File: src/rtl/pos_sweep_pkg.sv
// Shared types and constants for the product-of-sums truth-table sweep evaluator.
// Holds the FSM state enum, the truth-table size derivation and the widest supported input count.
package pos_sweep_pkg;

    localparam int MAX_N_IN = 8;

    typedef enum logic [1:0] {
        ST_IDLE  = 2'd0,
        ST_SWEEP = 2'd1,
        ST_DONE  = 2'd2
    } sweep_state_t;

    function automatic int rows_of(input int n_in);
        return 1 << n_in;
    endfunction

endpackage

File: src/rtl/pos_row_lut.sv
// Combinational truth-table row lookup: selects one maxterm mask bit and inverts it,
// so a set mask bit means the row evaluates to 0.
module pos_row_lut
    import pos_sweep_pkg::*;
#(
    parameter int N_IN = 4,
    parameter int ROWS = rows_of(N_IN)
) (
    input  logic [ROWS-1:0] mask,
    input  logic [N_IN-1:0] sel,
    output logic            r
);

    assign r = ~mask[sel];

endmodule

File: src/rtl/pos_sweep_eval.sv
// Product-of-sums function evaluator with direct lookup and an exhaustive row sweep.
// Optional golden-mask comparison is built only when POS_SWEEP_CHECK_EN is defined.
module pos_sweep_eval
    import pos_sweep_pkg::*;
#(
    parameter int  N_IN = 4,
    localparam int ROWS = rows_of(N_IN)
) (
    input  logic            clk,
    input  logic            rst,
    input  logic            load,
    input  logic [ROWS-1:0] mask_in,
    input  logic            start,
    input  logic            abort,
    input  logic [N_IN-1:0] man_in,
    output logic            man_r,
    output logic [N_IN-1:0] sweep_x,
    output logic            sweep_r,
    output logic            sweep_valid,
    output logic            busy,
    output logic            done,
    output logic [N_IN:0]   ones_count
`ifdef POS_SWEEP_CHECK_EN
    ,
    input  logic [ROWS-1:0] golden_in,
    output logic [N_IN:0]   mismatch_cnt,
    output logic            pass
`endif
);

    sweep_state_t    state_q, state_d;
    logic [ROWS-1:0] mask_q, mask_d;
    logic [N_IN-1:0] cnt_q, cnt_d;
    logic            last_q, last_d;
    logic [N_IN-1:0] sweep_x_q, sweep_x_d;
    logic            sweep_r_q, sweep_r_d;
    logic            sweep_valid_q, sweep_valid_d;
    logic [N_IN:0]   ones_q, ones_d;
    logic            row_r;
    logic            start_go;
    logic            beat;

    pos_row_lut #(.N_IN(N_IN), .ROWS(ROWS)) u_man_lut (
        .mask (mask_q),
        .sel  (man_in),
        .r    (man_r)
    );

    pos_row_lut #(.N_IN(N_IN), .ROWS(ROWS)) u_sweep_lut (
        .mask (mask_q),
        .sel  (cnt_q),
        .r    (row_r)
    );

    // last_q marks the drain cycle after the final row, so done appears one edge after it
    assign start_go = (state_q != ST_SWEEP) && start;
    assign beat     = (state_q == ST_SWEEP) && !abort && !last_q;

    always_comb begin
        state_d       = state_q;
        mask_d        = mask_q;
        cnt_d         = cnt_q;
        last_d        = last_q;
        sweep_x_d     = sweep_x_q;
        sweep_r_d     = sweep_r_q;
        sweep_valid_d = 1'b0;
        ones_d        = ones_q;
        case (state_q)
            ST_IDLE, ST_DONE: begin
                if (load) begin
                    mask_d = mask_in;
                end
                if (start) begin
                    state_d = ST_SWEEP;
                    cnt_d   = '0;
                    last_d  = 1'b0;
                    ones_d  = '0;
                end
            end
            ST_SWEEP: begin
                if (abort) begin
                    state_d = ST_IDLE;
                    cnt_d   = '0;
                    last_d  = 1'b0;
                end else if (last_q) begin
                    state_d = ST_DONE;
                    last_d  = 1'b0;
                end else begin
                    sweep_valid_d = 1'b1;
                    sweep_x_d     = cnt_q;
                    sweep_r_d     = row_r;
                    ones_d        = ones_q + {{N_IN{1'b0}}, row_r};
                    cnt_d         = cnt_q + N_IN'(1);
                    last_d        = &cnt_q;
                end
            end
            default: begin
                state_d = ST_IDLE;
            end
        endcase
    end

    always_ff @(posedge clk or posedge rst) begin
        if (rst) begin
            state_q       <= ST_IDLE;
            mask_q        <= '0;
            cnt_q         <= '0;
            last_q        <= 1'b0;
            sweep_x_q     <= '0;
            sweep_r_q     <= 1'b0;
            sweep_valid_q <= 1'b0;
            ones_q        <= '0;
        end else begin
            state_q       <= state_d;
            mask_q        <= mask_d;
            cnt_q         <= cnt_d;
            last_q        <= last_d;
            sweep_x_q     <= sweep_x_d;
            sweep_r_q     <= sweep_r_d;
            sweep_valid_q <= sweep_valid_d;
            ones_q        <= ones_d;
        end
    end

    assign sweep_x     = sweep_x_q;
    assign sweep_r     = sweep_r_q;
    assign sweep_valid = sweep_valid_q;
    assign busy        = (state_q == ST_SWEEP);
    assign done        = (state_q == ST_DONE);
    assign ones_count  = ones_q;

`ifdef POS_SWEEP_CHECK_EN
    logic [ROWS-1:0] golden_q, golden_d;
    logic [N_IN:0]   mismatch_q, mismatch_d;

    // Golden mask is frozen at start so it may change freely while the sweep runs
    always_comb begin
        golden_d   = golden_q;
        mismatch_d = mismatch_q;
        if (start_go) begin
            golden_d   = golden_in;
            mismatch_d = '0;
        end else if (beat && (row_r != ~golden_q[cnt_q])) begin
            mismatch_d = mismatch_q + {{N_IN{1'b0}}, 1'b1};
        end
    end

    always_ff @(posedge clk or posedge rst) begin
        if (rst) begin
            golden_q   <= '0;
            mismatch_q <= '0;
        end else begin
            golden_q   <= golden_d;
            mismatch_q <= mismatch_d;
        end
    end

    assign mismatch_cnt = mismatch_q;
    assign pass         = done && (mismatch_q == '0);
`endif

endmodule

File: config.mk
export PLATFORM = asap7
export DESIGN_NAME = pos_sweep_eval
export DESIGN_NICKNAME = d
export VERILOG_FILES = /design/src/rtl/pos_sweep_pkg.sv /design/src/rtl/pos_row_lut.sv /design/src/rtl/pos_sweep_eval.sv
export SDC_FILE = /design/constraint.sdc
export NUM_CORES = 1
export LEC_CHECK = 0
export BUFFER_PORTS_ARGS = -buffer_cell BUFx4_ASAP7_75t_R
export CAP_MARGIN = 20
export CORE_ASPECT_RATIO = 1.1
export CORE_UTILIZATION = 56
export CORNER = BC
export CTS_CLUSTER_DIAMETER = 10
export DETAILED_ROUTE_END_ITERATION = 10
export MAX_ROUTING_LAYER = M5
export PLACE_DENSITY = 0.81
export RECOVER_POWER = 50
export SLEW_MARGIN = 20
export SYNTH_ARGS = -nofsm -noshare
export SYNTH_HDL_FRONTEND = slang
export SYNTH_SLANG_ARGS = --single-unit
File: constraint.sdc
# times in ps, capacitances in fF
create_clock -name clk -period 217 [get_ports clk]
set_clock_uncertainty 10 [all_clocks]
set_input_delay 32.55 -clock clk [delete_from_list [all_inputs] [get_ports clk]]
set_output_delay 32.55 -clock clk [all_outputs]
set_load 5 [all_outputs]
# Word level (Yosys, flattened, before mapping)
# Cells that the tools add are included.
dict set report word_totals {
  reg_bits 34
  inputBits 25
  output_inout_bits 14
  elab_cells 56
}
dict set report op_classes {
  eq_ne 7
  addsub 2
  bitwise 4
  order_cmp 2
  reduce_logical 10
  n_mux 23
}
# op n
set op_table {}
lappend op_table {{$mux W5} 3}
lappend op_table {{$mux W4} 3}
lappend op_table {{$lt A4 B5 Y1 const B} 2}
lappend op_table {{$pmux W5 S2} 1}
lappend op_table {{$bmux W1 S4} 2}
lappend op_table {{$mux W1} 8}
lappend op_table {{$pmux W4 S2} 1}
lappend op_table {{$reduce_and A4 Y1} 2}
lappend op_table {{$mux W2} 3}
lappend op_table {{$ne A2 B2 Y1 const B} 3}
lappend op_table {{$reduce_and A2 Y1} 3}
lappend op_table {{$reduce_and A3 Y1} 2}
lappend op_table {{$add A5 B1 Y5} 1}
lappend op_table {{$add A4 B1 Y4 const B} 1}
lappend op_table {{$not A1 Y1} 4}
lappend op_table {{$pmux W2 S2} 1}
lappend op_table {{$ne A3 B2 Y1 const B} 1}
lappend op_table {{$ne A3 B3 Y1 const B} 1}
lappend op_table {{$eq A2 B1 Y1 const B} 1}
lappend op_table {{$eq A2 B2 Y1 const B} 1}
lappend op_table {{$logic_not A2 Y1} 1}
lappend op_table {{$pmux W1 S2} 1}
lappend op_table {{$reduce_bool A2 Y1} 1}
lappend op_table {{$reduce_or A2 Y1} 1}

# Depth between registers and ports, before layout
# Gate-level depths: netlist (run 1).
dict set report depth {
  ltp_word 7
  ltp_mapped 8
  mapped_depth_nobuf 6
}

# Modules after synthesis
# From an unflattened synthesis (run 1), not the netlist that was laid out.
dict set report hier_totals {
  hier_cells 234
  hier_area_um2 30.108
}
# module cells_each instances area_each_um2 seq_area_each_um2
set by_module_without_submodules {}
lappend by_module_without_submodules {pos_sweep_eval 166 1 23.897 12.889}
lappend by_module_without_submodules {pos_row_lut 34 2 3.106 0.000}

# Worst setup path after synthesis (run 1)
# Ideal clock, no wire load.
dict set report synth_timing {
  path_kind {reg2reg}
  from {register cnt_q[2]}
  to {register ones_q[4] (netlist: ones_count[4])}
  synth_period_minus_slack_ps 208.0
  t_arrival_ps 183.2
  slack_ps 9.0
  setup_ps 14.8
  path_stages_with_launch 8
  t_required_ps 192.2
  n_path_buf 1
  path_cell_list {DFFASRHQNx1 INVx2 OA211x2 OA33x2 AND3x2 BUFx6f OAI21x1 AND3x2}
}
dict set report synth_via {
  elab_chain_len 7
}
# element line_no
set synth_lines {}
lappend synth_lines {{from (decl)} pos_sweep_eval.sv:33} ;# logic [N_IN-1:0] cnt_q, cnt_d;
lappend synth_lines {{from (signal assigned)} pos_sweep_eval.sv:116} ;# cnt_q <= cnt_d;
lappend synth_lines {{$bmux W1 S4} pos_row_lut.sv:14} ;# assign r = ~mask[sel];
lappend synth_lines {{$mux W1 (implied by the code)} pos_row_lut.sv:14}
lappend synth_lines {{$not A1 Y1} pos_row_lut.sv:14}
lappend synth_lines {{$add A5 B1 Y5} pos_sweep_eval.sv:92} ;# ones_d = ones_q + {{N_IN{1'b0}}, row_r};
lappend synth_lines {{$mux W5} pos_sweep_eval.sv:85} ;# end else if (last_q) begin
lappend synth_lines {{$mux W5} pos_sweep_eval.sv:81} ;# if (abort) begin
lappend synth_lines {{$pmux W5 S2} pos_sweep_eval.sv:68} ;# case (state_q)
lappend synth_lines {{to (signal assigned)} pos_sweep_eval.sv:121} ;# ones_q <= ones_d;
lappend synth_lines {{to (decl)} pos_sweep_eval.sv:38} ;# logic [N_IN:0] ones_q, ones_d;
# No other way between the ends. The select of a mux whose other input is x is not followed.
# A chain may end at the register's enable or synchronous reset.

# Worst setup path after layout (run 1)
dict set report layout_timing {
  from {register mask_q[10]}
  to {output man_r}
}
dict set report layout_via {
  elab_chain_len 3
}
# element line_no
set layout_lines {}
lappend layout_lines {{from (decl)} pos_sweep_eval.sv:32} ;# logic [ROWS-1:0] mask_q, mask_d;
lappend layout_lines {{from (signal assigned)} pos_sweep_eval.sv:115} ;# mask_q <= mask_d;
lappend layout_lines {{$bmux W1 S4} pos_row_lut.sv:14}
lappend layout_lines {{$mux W1 (implied by the code)} pos_row_lut.sv:14}
lappend layout_lines {{$not A1 Y1} pos_row_lut.sv:14}
lappend layout_lines {{to (decl)} pos_sweep_eval.sv:16} ;# output logic man_r,
# No other way between the ends. The select of a mux whose other input is x is not followed.

==> run metrics, run 1 <==
CTS Buf Count=5; Tot Pwr=0.000783 W; Max IR drop VDD=3910 uV; Worst R2R Setup Slack=-7 ps; area share of the largest cell type after synthesis=0.458; number of global-route vias before repair=1975; H-tree depth=2; row count=27; drt pass-1 iters=2; Slew Viols, Final=0; leading cell types by count after synthesis=NAND2x1 (37), INVx1 (36), DFFASRHQNx1 (34); first-pass GRT wire length=831 um; # DRC=0; IO Count=39; Post-Syn Area=28.1 um^2; DR vias=2134; Finish-stage setup viols=6; via density per instance=6.05; RSZ-0062 raised after global routing=yes; Starting Density=0.576; Layout Area Growth over Synthesis=31.2%; pwr dens=21200 mW/mm^2; Die W=8.76 um; Top FF cell, synth=DFFASRHQNx1; Slew Limit Headroom=0.631; diode count=0; violated checks=setup timing; Die ar.=82.6 um^2; ys async rst share=1.00; CP Capture Type=output port; fraction of layout cells with a size suffix above 1=0.391; sequential fraction of the synthesis area=0.458; Tmin final=232 ps; fin crit share=1.07; Max-cap violations=0; Synth area leader=DFFASRHQNx1; Routed Antenna Nets=0; clk slew on worst S/H paths=23 ps; IO Port Bufs=38; Worst-Margin Slew=118 ps; top post-synthesis cells by area=DFFASRHQNx1 (46%), NAND2x1 (12%), OA211x2 (8.3%); fmax=4310 MHz; Place WS=-4.11 ps; Leak=19.3 nW; CP Data Arrival Time=189 ps; clk buf depth=2; Post-Route WL=512 um; CTS tree=built; Post-CTS Hold Buffers=0; #FFs+latches synth=34; clock sinks=34; Mapped Cells=209; hold crit path type=in -> reg; Syn Area/Cell=0.135 um^2; First DRT Iteration DRCs=43; yosys warns=1; Worst path max stage delay=48 ps; required time worst endpoint=174 ps; Top cell by count, worst path=OA211x2; Worst-Skew Late Latency=37 ps; WL/cell=1.45 um; WHS=1.88 ps; largest net degree at the start of global routing=35; post-route setup slack=-14.9 ps; most common cell in the netlist=NAND2x1; clock root buffer=BUFx2; Layout Nets=324; gpl congestion=0.536; Yosys cell types=25; status=finished, violations left; die height=9.43 um; grt ovf=0; CORE AREA=48.8 um^2; final hold violation count=0; dpl hpwl=372 um; crit path kind=reg -> out; Total GRT Usage=0.101; crit path max fanout=2; Crit-path slowest cell=DFFASRHQNx1; CP Cell Sequence=NAND2x1 -> OA211x2 -> OR3x1 -> OA211x2 -> NOR2x1 -> BUFx6f; startpoint types=flip-flop
## placed cells by master (no fill, tap or decap), drive strengths merged
master	instances
OR2	1
OA21	20
OR3	8
OA211	20
OAI21	9
OA33	1
AO32	2
INV	38
OR4	5
AND2	5
NOR2	4
AOI21	1
OR5	1
NAND2	37
AO21	7
OAI22	1
TIEHI	34
BUF	66
AND3	5
DFFASRHQN	34
## worst paths after layout
kind / start / end / cells after the start
worst max register to register: cnt_q[0] / ones_count[0] / 8
max in group asynchronous: rst / mask_q[2] / 3
worst max-delay path: mask_q[10] / man_r / 6
min in group asynchronous: rst / mask_q[10] / 3
worst min-delay path: mask_in[15] / mask_q[15] / 2
worst min register to register: sweep_x[0] / sweep_x[0] / 1
## per-stage QoR
step	util	cell area, um^2	TNS, ps	instances
6_report	0.756	36.9	-48.5	353
5_1_grt	0.756	36.9	-75.7	353
4_1_cts	0.741	36.2	-14.6	347
3_5_place_dp	0.723	35.3	-4.11	336
3_3_place_gp	0.723	35.3	-2.42	336
2_1_floorplan	-	29.6	0	242
## timing repair
action / 4_1_cts / 5_1_grt
pin swaps: 0 / 3
gates cloned: 0 / 2
gates resized for setup: 2 / 6
setup buffers: 4 / 4
setup endpoints to repair: 1 / 6
## layout make-up
cell class | count | area [um^2]
Timing Repair Buffer | 60 | 6.11
Tap cell | 54 | 1.57
Tie cell | 34 | 1.49
Clock buffer | 6 | 0.437
Multi-Input combinational cell | 127 | 12.7
Fill cell | 269 | 11.9
Sequential cell | 34 | 12.9
Inverter | 37 | 1.63
Clock inverter | 1 | 0.0875
## report_power, final
| part | switching [W] | leakage [nW] | internal [W] | total [W] |
|---|---|---|---|---|
| combinational | 0.000172 | 15.1 | 0.000195 | 0.000367 |
| sequential | 0.0000449 | 3.90 | 0.000255 | 0.000300 |
| clock | 0.0000762 | 0.326 | 0.0000399 | 0.000116 |
| total | 0.000293 | 19.3 | 0.000489 | 0.000783 |
## critical path: cells and delay by family, from the launching register on
| kind | cells | cell delay, ps |
|---|---|---|
| AO/OA/AOI/OAI | 2 | 52 |
| buffers and inverters | 1 | 14 |
| flip-flops | 1 | 48 |
| AND/OR/NAND/NOR | 3 | 37 |
## metal layers
metal,global-route usage,routed length [um]
M2,0.171,191
M3,0.159,260
M4,0.0223,37
M5,0.0273,24
M6,-,0
M7,-,0
## sequential cells by signal, summed over array words and instances (netlist names)
| name | count |
|---|---|
| sweep_r | 1 |
| ones_count | 5 |
| state_q | 2 |
| sweep_valid | 1 |
| mask_q | 16 |
| sweep_x | 4 |
| last_q | 1 |
| cnt_q | 4 |
## kinds of logic (layout without fill, tap and decap cells)
kind of cell | after synthesis | in the layout | share of synthesized area
simple gates | 66 | 66 | 0.212
compound gates | 61 | 61 | 0.237
flops | 34 | 34 | 0.458
other cells | 1 | 34 | 0.00156
buf+inv | 47 | 104 | 0.0907
Power figures use the tool's default switching activity.
==> run 2, diff against run 1 <==
CORE_UTILIZATION = 45   (was 56)
PLACE_DENSITY = 0.68   (was 0.81)
==> run 2 against run 1 <==
Against the previous run: the run still ends with setup timing unresolved; maximum frequency down 0.96%; total power up 4.2%; sequential cell count unchanged; final cell count up 4.2%; wire length up 2.3%; critical endpoint unchanged.
==> run metrics, run 2 (synthesis gave the netlist of run 1 again) <==
WL/cell=1.42 um; pwr dens=21600 mW/mm^2; Total GRT Usage=0.0854; CORE AREA=60.8 um^2; Leak=19.5 nW; Starting Density=0.463; gpl congestion=0.568; clk buf depth=2; fmax=4270 MHz; required time worst endpoint=174 ps; clk slew on worst S/H paths=25 ps; Tot Pwr=0.000816 W; WHS Endpoint=mask_q[5]; Tmin final=234 ps; Place WS=-5.93 ps; Largest Register=mask_q; post-route cell area=37.7 um^2; status=finished, violations left; IO Count=39; WHS=2.13 ps; first-pass GRT wire length=844 um; worst reg2reg path startpoint=last_q; fin crit share=1.08; Routed Antenna Nets=0; Max IR drop VDD=4350 uV; diode count=0; # DRC=0; clock sinks=34; dpl hpwl=376 um; CTS tree=built; clock root buffer=BUFx2; CP Data Arrival Time=192 ps; RSZ-0062 raised after global routing=yes; CP Capture Type=output port; hold crit path type=in -> reg; largest net degree at the start of global routing=33; IO Port Bufs=38; # fillers=363; H-tree depth=2; Slew Limit Headroom=0.658; Largest register FFs=16; die height=10.3 um; final hold violation count=0; startpoint types=flip-flop; row count=30; Worst-Skew Late Latency=38 ps; WHS Path Cells=2; Post-Route WL=524 um; via density per instance=5.79; crit path kind=reg -> out; fraction of layout cells with a size suffix above 1=0.409; min-delay src=mask_in[5]; Layout Area Growth over Synthesis=34.1%; DR vias=2130; Max-cap violations=0; drt pass-1 iters=4; R2R cell count=6; commonest non-fill, non-tap cells in the layout=NAND2x1 (37), BUFx4 (37), INVx1 (36), DFFASRHQNx1 (34), TIEHIx1 (34); number of global-route vias before repair=1919; Critical path origin=mask_q[8]; CTS Buf Count=5; Layout Nets=332; Finish-stage setup viols=1; DP Area=35.2 um^2; Die W=9.54 um; grt ovf=0; crit path max fanout=2; Worst R2R Setup Slack=0.3 ps; Die ar.=98.1 um^2; First DRT Iteration DRCs=14; Slew Viols, Final=0; final core utilization=0.620; violated checks=setup timing; post-route setup slack=-17.2 ps; Worst-Margin Slew=110 ps; reg-to-reg endpoint=ones_count[4]
-- run 2: cell types whose count changed in the layout (fill, tap and decap cells not counted) --
cell	previous run	this run
BUFx2	8	20
BUFx6f	6	2
BUFx3	15	13
AND3x2	1	2
BUFx12	0	1
BUFx8	0	1
-- run 2: worst max path at each step --
stage / end / depth (start not counted)
4_1_cts: man_r / 6
3_3_place_gp: man_r / 8
3_5_place_dp: man_r / 8
2_1_floorplan: ones_count[4] / 7
6_report: man_r / 6
5_1_grt: man_r / 6
-- run 2: cell type report --
type | instances | area, um^2 | area share
inverter | 37 | 1.63 | 0.0433
sequential | 34 | 12.9 | 0.342
multi-input combinational | 128 | 12.8 | 0.339
timing repair buffer | 67 | 6.30 | 0.167
clock inverter | 1 | 0.0875 | 0.00232
tie | 34 | 1.49 | 0.0394
tap | 60 | 1.75 | 0.0464
clock buffer | 7 | 0.773 | 0.0205
-- run 2: per-layer routing --
| layer | share of wire | wire (um) | GRT usage | vias up |
|---|---|---|---|---|
| M5 | 0.050 | 26 | 0.0288 | 0 |
| M1 | - | - | - | 857 |
| M7 | 0 | 0 | - | - |
| M2 | 0.40 | 208 | 0.149 | 1142 |
| M4 | 0.067 | 35 | 0.0242 | 33 |
| M3 | 0.48 | 254 | 0.122 | 98 |
| M6 | 0 | 0 | - | 0 |
-- run 2: worst max-delay path, stage by stage (launching register included) --
cell         delay, ps
DFFASRHQNx1         49
NAND2x1              8
OA211x2             26
OR3x1               19
OA211x2             26
NOR2x1               9
BUFx6f              14
-- run 2: through the flow --
stage	TNS, ps	instances
detailed placement	-5.93	339
global route	-35.0	368
CTS	-16.9	353
finish	-17.2	368
global placement	-3.62	339
floorplan	0	242
-- run 2: repair_timing --
item | in CTS | in global routing
resized for setup | 2 | 3
cloned | 0 | 3
hold endpoints to repair | 4 | 9
pin swaps | 0 | 11
hold buffers | 4 | 9
endpoints found under the setup margin | 1 | 6
setup buffers | 2 | 3
-- run 2: power by group --
| group | internal (W) | switching [W] |
|---|---|---|
| Clock | 0.0000857 | 0.0000830 |
| Combinational | 0.000179 | 0.000167 |
| Sequential | 0.000254 | 0.0000463 |
